[config.mk]
export PLATFORM = ihp-sg13g2
export DESIGN_NAME = multicycle_ctrl
export DESIGN_NICKNAME = d
export VERILOG_FILES = /design/src/rtl/cpu_pkg.sv /design/src/rtl/mem_wait_timer.sv /design/src/rtl/multicycle_ctrl.sv
export SDC_FILE = /design/constraint.sdc
export NUM_CORES = 1
export LEC_CHECK = 0
export ABC_AREA = 1
export ABC_CLOCK_PERIOD_IN_PS = 1440
export BUFFER_PORTS_ARGS = -buffer_cell sg13g2_buf_1
export CAP_MARGIN = 20
export CORE_MARGIN = 20
export CORE_UTILIZATION = 35
export CTS_BUF_LIST = sg13g2_buf_4
export DETAILED_ROUTE_END_ITERATION = 7
export PLACE_DENSITY = 0.63
export SETUP_SLACK_MARGIN = 0.1
export SLEW_MARGIN = 20
export SYNTH_ARGS = -nofsm -noshare
export SYNTH_HDL_FRONTEND = slang
export SYNTH_HIERARCHICAL = 1
export SYNTH_SLANG_ARGS = --single-unit
[constraint.sdc]
create_clock -name clk -period 1.44 [get_ports clk]
set_input_delay 0.288 -clock clk [delete_from_list [all_inputs] [get_ports clk]]
set_output_delay 0.288 -clock clk [all_outputs]
set_load 0.02 [all_outputs]
[src/rtl/cpu_pkg.sv]
// rtl/cpu_pkg.sv - opcode, select, state and trap-cause encodings shared by control and decoder
package cpu_pkg;

    localparam logic [3:0] OP_ALUR  = 4'b0000;
    localparam logic [3:0] OP_ALUI  = 4'b1000;
    localparam logic [3:0] OP_CMPR  = 4'b0010;
    localparam logic [3:0] OP_CMPI  = 4'b1010;
    localparam logic [3:0] OP_BCOND = 4'b0110;
    localparam logic [3:0] OP_SW    = 4'b0101;
    localparam logic [3:0] OP_LW    = 4'b1001;
    localparam logic [3:0] OP_JAL   = 4'b1011;

    localparam logic [1:0] RD_ALU = 2'b00;
    localparam logic [1:0] RD_MEM = 2'b01;
    localparam logic [1:0] RD_PC  = 2'b10;

    localparam logic [1:0] PC_NEXT = 2'b00;
    localparam logic [1:0] PC_IMM  = 2'b01;
    localparam logic [1:0] PC_ALU  = 2'b10;

    localparam logic [1:0] TC_NONE    = 2'b00;
    localparam logic [1:0] TC_ILLEGAL = 2'b01;
    localparam logic [1:0] TC_TIMEOUT = 2'b10;

    typedef enum logic [2:0] {
        ST_IDLE,
        ST_FETCH,
        ST_DECODE,
        ST_EXEC,
        ST_MEM,
        ST_WB,
        ST_TRAP
    } state_e;

    function automatic logic op_legal(input logic [3:0] op);
        case (op)
            OP_ALUR, OP_ALUI, OP_CMPR, OP_CMPI,
            OP_BCOND, OP_SW, OP_LW, OP_JAL: op_legal = 1'b1;
            default:                        op_legal = 1'b0;
        endcase
    endfunction

endpackage

[src/rtl/mem_wait_timer.sv]
// rtl/mem_wait_timer.sv - counts consecutive memory wait cycles and flags the last allowed one
module mem_wait_timer #(
    parameter int MEM_TIMEOUT = 16
) (
    input  logic clk,
    input  logic reset_n,
    input  logic clr,
    input  logic en,
    output logic timeout
);

    localparam int CW = $clog2(MEM_TIMEOUT);

    logic [CW-1:0] wait_cnt_q;

    // Wait counter: restarts on every state entry, advances while the access is stalled
    always_ff @(posedge clk or negedge reset_n) begin
        if (!reset_n) begin
            wait_cnt_q <= '0;
        end else if (clr) begin
            wait_cnt_q <= '0;
        end else if (en) begin
            wait_cnt_q <= wait_cnt_q + CW'(1);
        end
    end

    assign timeout = (wait_cnt_q == CW'(MEM_TIMEOUT - 1));

endmodule

[src/rtl/multicycle_ctrl.sv]
// rtl/multicycle_ctrl.sv - multi-cycle FETCH/DECODE/EXEC/MEM/WB control sequencer
module multicycle_ctrl
    import cpu_pkg::*;
#(
    parameter int MEM_TIMEOUT = 16,
    parameter int RET_W       = 16
) (
    input  logic             clk,
    input  logic             reset_n,
    input  logic [3:0]       opcode,
    input  logic             aluCond,
    input  logic             memReady,
    output logic             memReq,
    output logic             memWe,
    output logic             memAddrSel,
    output logic             irWrEn,
    output logic             mdrWrEn,
    output logic             regWrEn,
    output logic [1:0]       regWrSel,
    output logic             pcWrEn,
    output logic [1:0]       pcSel,
    output logic             trap,
    output logic [1:0]       trapCause,
    output logic [RET_W-1:0] retired
);

    state_e           state_q, state_d;
    logic [3:0]       op_q, op_d;
    logic [1:0]       cause_q, cause_d;
    logic [RET_W-1:0] retired_q;
    logic             timeout;
    logic             wait_clr;
    logic             wait_en;

    // Any state change restarts the wait count, so each FETCH/MEM visit gets a fresh budget
    assign wait_clr = (state_d != state_q);
    assign wait_en  = ((state_q == ST_FETCH) || (state_q == ST_MEM)) && !memReady;

    mem_wait_timer #(
        .MEM_TIMEOUT(MEM_TIMEOUT)
    ) u_wait_timer (
        .clk    (clk),
        .reset_n(reset_n),
        .clr    (wait_clr),
        .en     (wait_en),
        .timeout(timeout)
    );

    // State, latched opcode and sticky trap cause
    always_ff @(posedge clk or negedge reset_n) begin
        if (!reset_n) begin
            state_q <= ST_IDLE;
            op_q    <= '0;
            cause_q <= TC_NONE;
        end else begin
            state_q <= state_d;
            op_q    <= op_d;
            cause_q <= cause_d;
        end
    end

    // Retired-instruction counter: one PC write per retired instruction, wraps freely
    always_ff @(posedge clk or negedge reset_n) begin
        if (!reset_n) begin
            retired_q <= '0;
        end else if (pcWrEn) begin
            retired_q <= retired_q + RET_W'(1);
        end
    end

    // Next-state and Moore outputs; memReady/aluCond only qualify ready and branch cycles
    always_comb begin
        state_d    = state_q;
        op_d       = op_q;
        cause_d    = cause_q;
        memReq     = 1'b0;
        memWe      = 1'b0;
        memAddrSel = 1'b0;
        irWrEn     = 1'b0;
        mdrWrEn    = 1'b0;
        regWrEn    = 1'b0;
        regWrSel   = RD_ALU;
        pcWrEn     = 1'b0;
        pcSel      = PC_NEXT;
        trap       = 1'b0;
        case (state_q)
            ST_IDLE: state_d = ST_FETCH;
            ST_FETCH: begin
                memReq = 1'b1;
                irWrEn = memReady;
                if (memReady) begin
                    state_d = ST_DECODE;
                end else if (timeout) begin
                    state_d = ST_TRAP;
                    cause_d = TC_TIMEOUT;
                end
            end
            ST_DECODE: begin
                op_d = opcode;
                if (op_legal(opcode)) begin
                    state_d = ST_EXEC;
                end else begin
                    state_d = ST_TRAP;
                    cause_d = TC_ILLEGAL;
                end
            end
            ST_EXEC: begin
                case (op_q)
                    OP_BCOND: begin
                        pcWrEn  = 1'b1;
                        pcSel   = aluCond ? PC_IMM : PC_NEXT;
                        state_d = ST_FETCH;
                    end
                    OP_SW, OP_LW: state_d = ST_MEM;
                    default:      state_d = ST_WB;
                endcase
            end
            ST_MEM: begin
                memReq     = 1'b1;
                memAddrSel = 1'b1;
                memWe      = (op_q == OP_SW);
                if (memReady) begin
                    if (op_q == OP_SW) begin
                        pcWrEn  = 1'b1;
                        pcSel   = PC_NEXT;
                        state_d = ST_FETCH;
                    end else begin
                        mdrWrEn = 1'b1;
                        state_d = ST_WB;
                    end
                end else if (timeout) begin
                    state_d = ST_TRAP;
                    cause_d = TC_TIMEOUT;
                end
            end
            ST_WB: begin
                regWrEn  = 1'b1;
                pcWrEn   = 1'b1;
                regWrSel = (op_q == OP_LW) ? RD_MEM : ((op_q == OP_JAL) ? RD_PC : RD_ALU);
                pcSel    = (op_q == OP_JAL) ? PC_ALU : PC_NEXT;
                state_d  = ST_FETCH;
            end
            ST_TRAP: trap = 1'b1;
            default: state_d = ST_IDLE;
        endcase
    end

    assign trapCause = cause_q;
    assign retired   = retired_q;

endmodule
==> results of run 1 <==
state kept, by name, indices dropped and copies added (netlist names):
signal and cells:
u_wait_timer/wait_cnt_q 4, retired 16, op_q 4, trapCause 2, state_q 3
cell usage after synthesis:
cell type | count | area share [%]
o21ai_1 | 9 | 3.0
nor2_2 | 4 | 1.6
nor3_1 | 7 | 2.3
and2_1 | 2 | 0.67
nand4_1 | 1 | 0.40
nor4_1 | 1 | 0.40
inv_1 | 27 | 5.4
buf_1 | 1 | 0.27
nand2_2 | 2 | 0.81
a21oi_1 | 6 | 2.0
and3_1 | 1 | 0.47
nand2_1 | 23 | 6.2
nor2_1 | 24 | 6.4
nand3_1 | 12 | 4.0
xor2_1 | 3 | 1.6
a22oi_1 | 1 | 0.40
nor3_2 | 3 | 1.8
nand2b_1 | 2 | 0.67
nand3b_1 | 1 | 0.47
inv_2 | 3 | 0.81
dfrbpq_1 | 29 | 53
xnor2_1 | 9 | 4.8
nor2b_1 | 7 | 2.3
inv_4 | 1 | 0.40
metrics by stage:
stage / worst slack (ns) / cells / hold slack [ns] / util, %
2_1_floorplan: 0.114 / 179 / 0.273 / -
3_3_place_gp: 0.122 / 223 / 0.282 / 41.8
3_5_place_dp: 0.136 / 223 / 0.286 / 41.8
4_1_cts: 0.0861 / 235 / 0.247 / 43.9
5_1_grt: 0.0862 / 243 / 0.241 / 45.5
6_report: 0.197 / 243 / 0.256 / 45.5
repair_timing:
item,4_1_cts,5_1_grt
setup buffers,0,8
resized for setup,1,16
endpoints found under the setup margin,2,20
endpoints found under the hold margin,0,0
pin swaps,0,7
cell type report:
type | instances | area, sq um
fillers | 463 | 3960
clock inverters | 3 | 16.3
clock buffers | 9 | 131
repair buffers | 53 | 403
inverters | 31 | 185
multi-input cells | 118 | 1140
flip-flops and latches | 29 | 1430
per-layer routing:
metal / routed length [um] / global-route usage, % / vias up
Metal1: - / - / 716
Metal2: 2780 / 11.2 / 557
Metal3: 2120 / 7.13 / 5
Metal4: 25 / 0 / 0
Metal5: 0 / 0 / -
final timing paths:
| check | start | depth (start not counted) | slack, ns | to |
|---|---|---|---|---|
| worst max-delay path | state_q[2] | 5 | 0.20 | pcWrEn |
| worst min-delay path | opcode[1] | 3 | 0.26 | op_q[1] |
| worst max register to register | op_q[1] | 13 | 0.22 | u_wait_timer/wait_cnt_q[3] |
| worst min register to register | retired[3] | 1 | 0.29 | retired[3] |
| max in group asynchronous | reset_n | 2 | 0.75 | retired[2] |
| min in group asynchronous | reset_n | 1 | 0.40 | retired[8] |
cell families (layout without fill, tap and decap cells):
| logic type | after synthesis | count (layout) | share of synthesized area [%] |
|---|---|---|---|
| xor gates and xnor gates | 12 | 12 | 6.44 |
| and+or+nand+nor | 90 | 90 | 28.7 |
| DFF | 29 | 29 | 52.6 |
| AOI/OAI and AO/OA | 16 | 16 | 5.43 |
| buffers and inverters | 32 | 96 | 6.91 |
where the power goes:
part | internal, mW | switching (mW) | total, mW
clock | 0.234 | 0.194 | 0.428
combinational | 0.278 | 0.473 | 0.751
sequential | 1.36 | 0.117 | 1.47
worst max-delay path, stage by stage, from the launching register on:
cell      delay (ns)
dfrbpq_2        0.21
inv_4           0.04
nor3_2          0.15
nand3_1         0.11
nand2_2         0.09
buf_1           0.14
==> reports/summary.txt, run 1 <==
initial antenna violation count - 0
Clk Latency, worst-skew pair - 0.22 ns
Slew HR - 91.2%
Yosys cell types - 24
Area growth, synth to finish - 22.1%
Total Routing Usage GR - 4.45%
critical path class - register to output port
Worst-Margin Slew - 0.221 ns
VDD IR max - 13.3 mV
Pwr Total - 2.65 mW
most common cell after layout, fill and taps aside - buf_1
Setup TNS - 0 ns
Max clock buf depth - 2
drt first pass iters - 4
largest net degree at the start of global routing - 9
clock sink count - 29
1st-iter DRT viols - 38
chip width - 128 um
first-pass GRT wire length - 7900 um
num ports - 38
commonest cells after routing, fill and taps aside - 49 x buf_1, 27 x inv_1, 26 x dfrbpq_1, 22 x nand2_1, 20 x nor2_1
Synthesized Nets - 187
sequential fraction of the synthesis area - 52.6%
CTS root buf - buf_4
port buffer count - 37
fin crit share - 86.3%
Leak Pwr - 257 nW
fin. max-slew vios - 0
CTS Buf Count - 9
core area - 7260 sq um
max frequency - 0.804 GHz
area of the die - 16400 sq um
HPWL Detailed - 3940 um
vias per cell - 5.26
max-fanout violation count - 0
Synth Warn # - 4
# diodes - 0
Area after DPL - 3040 sq um
global placer's final weighted congestion - 0.528
Starting Density - 37.2%
vias in the first global route - 1337
flip-flop and latch count after synthesis - 29
total of max-cap violations - 0
clock slew at reported path FFs - 0.04 ns
status - complete, no violations
nets - 250
Post-Syn Area - 2700 sq um
drt total wl - 4930 um
H-tree levels - 3
Final Hold Viols - 0
Hold Crit Class - input port to register
CTS tree - built
Worst Path Arrival - 0.96 ns
Residual DRC - 0
final setup vio count - 0
Post-CTS Hold Buffers - 0
# Taps - 0
final instance area - 3300 sq um
Synth Instances - 179
skew final - 0.00289 ns
Worst setup SP type - register
Post-DRT Antenna Nets - 0
Rows - 22
min Tclk post-route - 1.24 ns
CP max FO - 5
grt total ovfl - 0
WL/cell - 20.3 um
syn_area_per_cell - 15.1 sq um
layout cell share with drive strength beyond 1 - 16.9%
routed vias - 1278
Required @ worst endpoint - 1.15 ns
die extent in y - 128 um
crit path capture type - output port
PwrDens - 803 nW/um^2
unrepaired setup endpoints after global routing - yes
Note: power is estimated with default switching activity, not from simulation.
==> inputs of run 2 (changes only) <==
BUFFER_PORTS_ARGS = not set   (was -buffer_cell sg13g2_buf_1)
DONT_BUFFER_PORTS = 1   (was not set)
PLACE_DENSITY = 0.57   (was 0.63)
==> reports/summary.txt, run 2 (synthesized netlist as in run 1, its figures left out) <==
status - complete, no violations
Max clock buf depth - 2
Worst Setup SP - state_q[1]
routed vias - 1273
global placer's final weighted congestion - 0.505
Worst setup SP type - register
Residual DRC - 0
sequential fraction of design power - 54.6%
CP endpoint - regWrSel[1]
drt total wl - 4990 um
min Tclk post-route - 1.32 ns
worst r2r src - state_q[1]
chip width - 128 um
clock power share - 15.9%
Post-DRT Antenna Nets - 0
Clk Latency, worst-skew pair - 0.22 ns
Total Routing Usage GR - 4.49%
Leak Pwr - 269 nW
initial antenna violation count - 0
fin. max-slew vios - 0
first-pass GRT wire length - 7860 um
HPWL Detailed - 3710 um
Int Power - 1.90 mW
WP buf/inv - 4
WL/cell - 23.2 um
net switching power - 0.811 mW
VDD IR max - 7.27 mV
grt total ovfl - 0
part of the power in combinational logic - 29.5%
clock slew at reported path FFs - 0.04 ns
drt first pass iters - 4
Worst Path Arrival - 1.03 ns
Starting Density - 37.2%
die extent in y - 128 um
crit path capture type - output port
final setup vio count - 0
critical path, cell by cell - inv_4 > nand2_2 > nor2_2 > buf_8 > inv_8 > nor4_2 > buf_4
Worst-Margin Slew - 0.201 ns
clock sink count - 29
Required @ worst endpoint - 1.15 ns
commonest cells after routing, fill and taps aside - 28 x inv_1, 25 x dfrbpq_1, 20 x nor2_1, 19 x nand2_1, 19 x buf_1
nets - 222
# Taps - 0
CP max FO - 3
vias in the first global route - 1226
critical path class - register to output port
r2r endpoint - retired[15]
CTS tree - built
max-fanout violation count - 0
largest net degree at the start of global routing - 30
H-tree levels - 3
CTS Buf Count - 9
core area - 7260 sq um
reg2reg setup slack - 0.16 ns
fin crit share - 91.6%
Hold Crit Class - input port to async pin
skew final - 0.00405 ns
Sw Share - 30.0%
max reg flops - 16
Final Hold Viols - 0
vias per cell - 5.92
unrepaired setup endpoints after global routing - yes
Area growth, synth to finish - 16.8%
Setup TNS - 0 ns
Fillers - 459
Worst Reg-to-Reg Cells - 9
Top delay family on crit path - buffers and inverters
layout cell share with drive strength beyond 1 - 21.4%
Crit-path slowest cell - dfrbpq_2
Rows - 22
1st-iter DRT viols - 108
max frequency - 0.758 GHz
CP Depth - 7
most common cell after layout, fill and taps aside - inv_1
CTS root buf - buf_4
Slew HR - 92.0%
num ports - 38
area of the multi-input gates - 1150 sq um
# diodes - 0
sequential cell area - 1430 sq um
slowest stage delay, CP - 0.20 ns
total of max-cap violations - 0
Pwr Total - 2.71 mW
port buffer count - 0
PwrDens - 858 nW/um^2
area of the die - 16400 sq um
-- run 2: worst min path at each step --
stage	from	endpoint	cells past startpoint
2_1_floorplan	op_q[3]	op_q[3]	2
3_3_place_gp	op_q[3]	op_q[3]	2
3_5_place_dp	op_q[3]	op_q[3]	2
4_1_cts	reset_n	retired[13]	0
5_1_grt	reset_n	retired[12]	0
6_report	reset_n	retired[13]	0
-- run 2: cell type report --
type | count | area share (%)
Clock buffer | 9 | 4.14
Clock inverter | 3 | 0.517
Inverter | 31 | 6.26
Multi-Input combinational cell | 118 | 36.5
Sequential cell | 29 | 45.2
Timing Repair Buffer | 25 | 7.36
-- run 2: power by group through the flow --
stage	Clock (mW)	Sequential [mW]	Combinational [mW]
3_5_place_dp	0	1.49	0.640
3_3_place_gp	0	1.48	0.624
4_1_cts	0.440	1.48	0.674
6_report	0.431	1.48	0.799
2_1_floorplan	0	1.50	0.443
5_1_grt	0.479	1.49	0.893
-- run 2: worst reg2reg max path, stage delays in order (launching register included) --
cell	delay (ns)
dfrbpq_2	0.20
buf_1	0.11
nor3_2	0.16
nand3_1	0.13
nand2_2	0.10
nand3_1	0.09
buf_4	0.11
nor3_2	0.13
nand3_1	0.09
nand2_1	0.05
-- run 2: through the flow --
stage	utilization (%)	std cells	hold slack (ns)	setup slack (ns)	cell area, sq um
after floorplan	-	179	0.273	0.114	2720
after global placement	38.6	190	0.288	0.112	2800
after detailed placement	38.6	190	0.292	0.0549	2800
after CTS	41.2	204	0.165	0.114	3000
after global routing	43.5	215	0.143	0.0513	3160
final	43.5	215	0.165	0.121	3160
-- run 2: what timing repair did --
| item | 4_1_cts | 5_1_grt |
|---|---|---|
| endpoints found under the setup margin | 7 | 19 |
| setup buffers | 2 | 11 |
| pin swaps | 2 | 9 |
| gates resized for setup | 7 | 18 |
| hold buffers | 0 | 0 |
-- run 2: per-layer routing --
metal   share of wire, %  vias to the layer above  wire [um]  GRT usage, %
Metal2                56                      582       2810          11.5
Metal3                41                       35       2050          7.02
Metal4               2.5                        2        125             0
Metal5                 0                        -          0             0
Metal1                 -                      654          -             -
==> inputs of run 3 (changes only) <==
ABC_AREA = not set   (was 1)
==> reports/summary.txt, run 3 <==
status - complete, no violations
most frequent cell after synthesis - dfrbpq_1
chip width - 134 um
drt first pass iters - 4
Post-CTS Hold Buffers - 0
r2r endpoint - u_wait_timer/wait_cnt_q[3]
critical path class - register to output port
# diodes - 0
CTS Buf Count - 9
setup slack after placement - 0.158 ns
largest net degree at the start of global routing - 30
crit path capture type - output port
die extent in y - 134 um
Metal4 Routed Length - 197 um
CP max FO - 5
worst r2r src - state_q[1]
Metal2 wire length - 3090 um
drt total wl - 5730 um
final instance area - 3420 sq um
max-fanout violation count - 0
clock sink count - 29
fin crit share - 89.4%
Synth Instances - 182
clock slew at reported path FFs - 0.04 ns
first-pass GRT wire length - 8550 um
Leak Pwr - 332 nW
Final Hold Viols - 0
worst hold margin - 0.163 ns
layout cell share with drive strength beyond 1 - 17.8%
global placer's final weighted congestion - 0.491
Worst Setup Slack, final - 0.152 ns
Crit-path slowest cell - and3_1
reg2reg setup slack - 0.19 ns
most common cell after layout, fill and taps aside - dfrbpq_1
max frequency - 0.776 GHz
routed vias - 1328
sequential fraction of the synthesis area - 46.1%
Post-DRT Antenna Nets - 0
total of max-cap violations - 0
Residual DRC - 0
Total Routing Usage GR - 4.57%
Setup TNS - 0 ns
area of the die - 17900 sq um
critical path, cell by cell - nand2b_1 > nor2_1 > and3_1
port buffer count - 0
slowest stage delay, CP - 0.22 ns
Max clock buf depth - 2
Area after DPL - 3060 sq um
Worst setup SP type - register
Yosys cell types - 30
num ports - 38
post-synth top area cell - dfrbpq_1
nets - 226
syn_area_per_cell - 16.9 sq um
initial antenna violation count - 0
Synthesized Nets - 190
Rows - 24
fin. max-slew vios - 0
Fillers - 526
Post-Syn Area - 3080 sq um
PwrDens - 807 nW/um^2
WL/cell - 26.2 um
1st-iter DRT viols - 99
flip-flop and latch count after synthesis - 29
vias in the first global route - 1307
skew final - 0.00398 ns
# Taps - 0
max reg flops - 16
min Tclk post-route - 1.29 ns
Clk Latency, worst-skew pair - 0.22 ns
Required @ worst endpoint - 1.15 ns
core area - 8490 sq um
VDD IR max - 4.03 mV
grt total ovfl - 0
Top delay family on crit path - simple AND/OR/NAND/NOR gates
vias per cell - 6.06
top_reg_cell synth - dfrbpq_1
Synth top area share - 46.1%
commonest cells after routing, fill and taps aside - 26 x dfrbpq_1, 25 x buf_1, 20 x nor2_1, 16 x inv_1, 14 x nand2_1
Post-synth top cells - 29 x dfrbpq_1, 21 x nor2_1, 16 x inv_1, 14 x nand2_1
CTS tree - built
Area growth, synth to finish - 10.9%
unrepaired setup endpoints after global routing - yes
Slew HR - 86.6%
Synth Warn # - 4
final setup vio count - 0
routed wl Metal3 - 2440 um
Worst Setup SP - state_q[2]
Worst Path Arrival - 1.00 ns
Worst-Margin Slew - 0.335 ns
H-tree levels - 3
HPWL Detailed - 4130 um
Starting Density - 36.3%
Hold Crit Class - input port to async pin
synth top area cells - dfrbpq_1 46%, xor2_1 5.7%, nor2_1 4.9%
Worst Reg-to-Reg Cells - 11
WP buf/inv - 0
CTS root buf - buf_4
[run 3: cell types whose count changed after synthesis, moves of 4 or more]
cell,change
nand2b_1,+10
nor2_2,-4
a21o_1,+4
nand2_1,-9
nor2b_1,-7
nor4_2,+5
xor2_1,+9
inv_1,-11
nand3_1,-8
[run 3: worst reg2reg max path, delay by kind of cell (launching register included)]
kind | cells | stage delay [ns]
compound gates | 1 | 0.09
flops | 1 | 0.20
simple gates | 3 | 0.36
buf+inv | 7 | 0.49
[run 3: area by class of cell]
cell class                      count  area [sq um]  share of cell area [%]
Multi-Input combinational cell    130          1460                    42.6
Sequential cell                    29          1430                    41.7
Timing Repair Buffer               32           294                    8.59
Clock buffer                        9           131                    3.82
Inverter                           16          96.2                    2.81
Clock inverter                      3          16.3                   0.477
[run 3: report_power, final]
group,switching [mW],total (mW),internal [mW]
Sequential,0.158,1.48,1.32
Clock,0.196,0.430,0.234
Combinational,0.462,0.853,0.391
Total,0.816,2.76,1.94
[run 3: cells by family after synthesis]
kind of cell | after synthesis | synth area share [%]
xor+xnor | 20 | 9.42
mux | 4 | 2.41
simple gates | 83 | 27.4
compound gates | 23 | 7.71
flops | 29 | 46.1
buf+inv | 23 | 6.95
[run 3: per-stage QoR]
step | util, % | std cells | power (mW)
final | 40.3 | 219 | 2.76
after detailed placement | 36.0 | 189 | 2.17
after global routing | 40.3 | 219 | 2.92
after CTS | 38.9 | 212 | 2.66
after floorplan | - | 182 | 2.05
after global placement | 36.0 | 189 | 2.17
[run 3: worst max path at each step]
stage,to,depth (start not counted),slack (ns)
floorplan,regWrSel[1],5,0.22
global placement,retired[10],6,0.18
detailed placement,retired[14],6,0.16
CTS,regWrSel[1],4,0.11
global route,pcWrEn,5,0.06
finish,pcSel[0],3,0.15
[run 3: what timing repair did]
item,CTS,global route
gates cloned,0,0
pin swaps,1,7
setup buffers,11,7
gates resized for setup,6,13
endpoints found under the setup margin,5,17
[run 3: routing by layer]
layer	track usage [%]	part of all wire, %
Metal2	12.2	54
Metal3	6.71	43
Metal4	0.134	3.4
Metal5	0	0
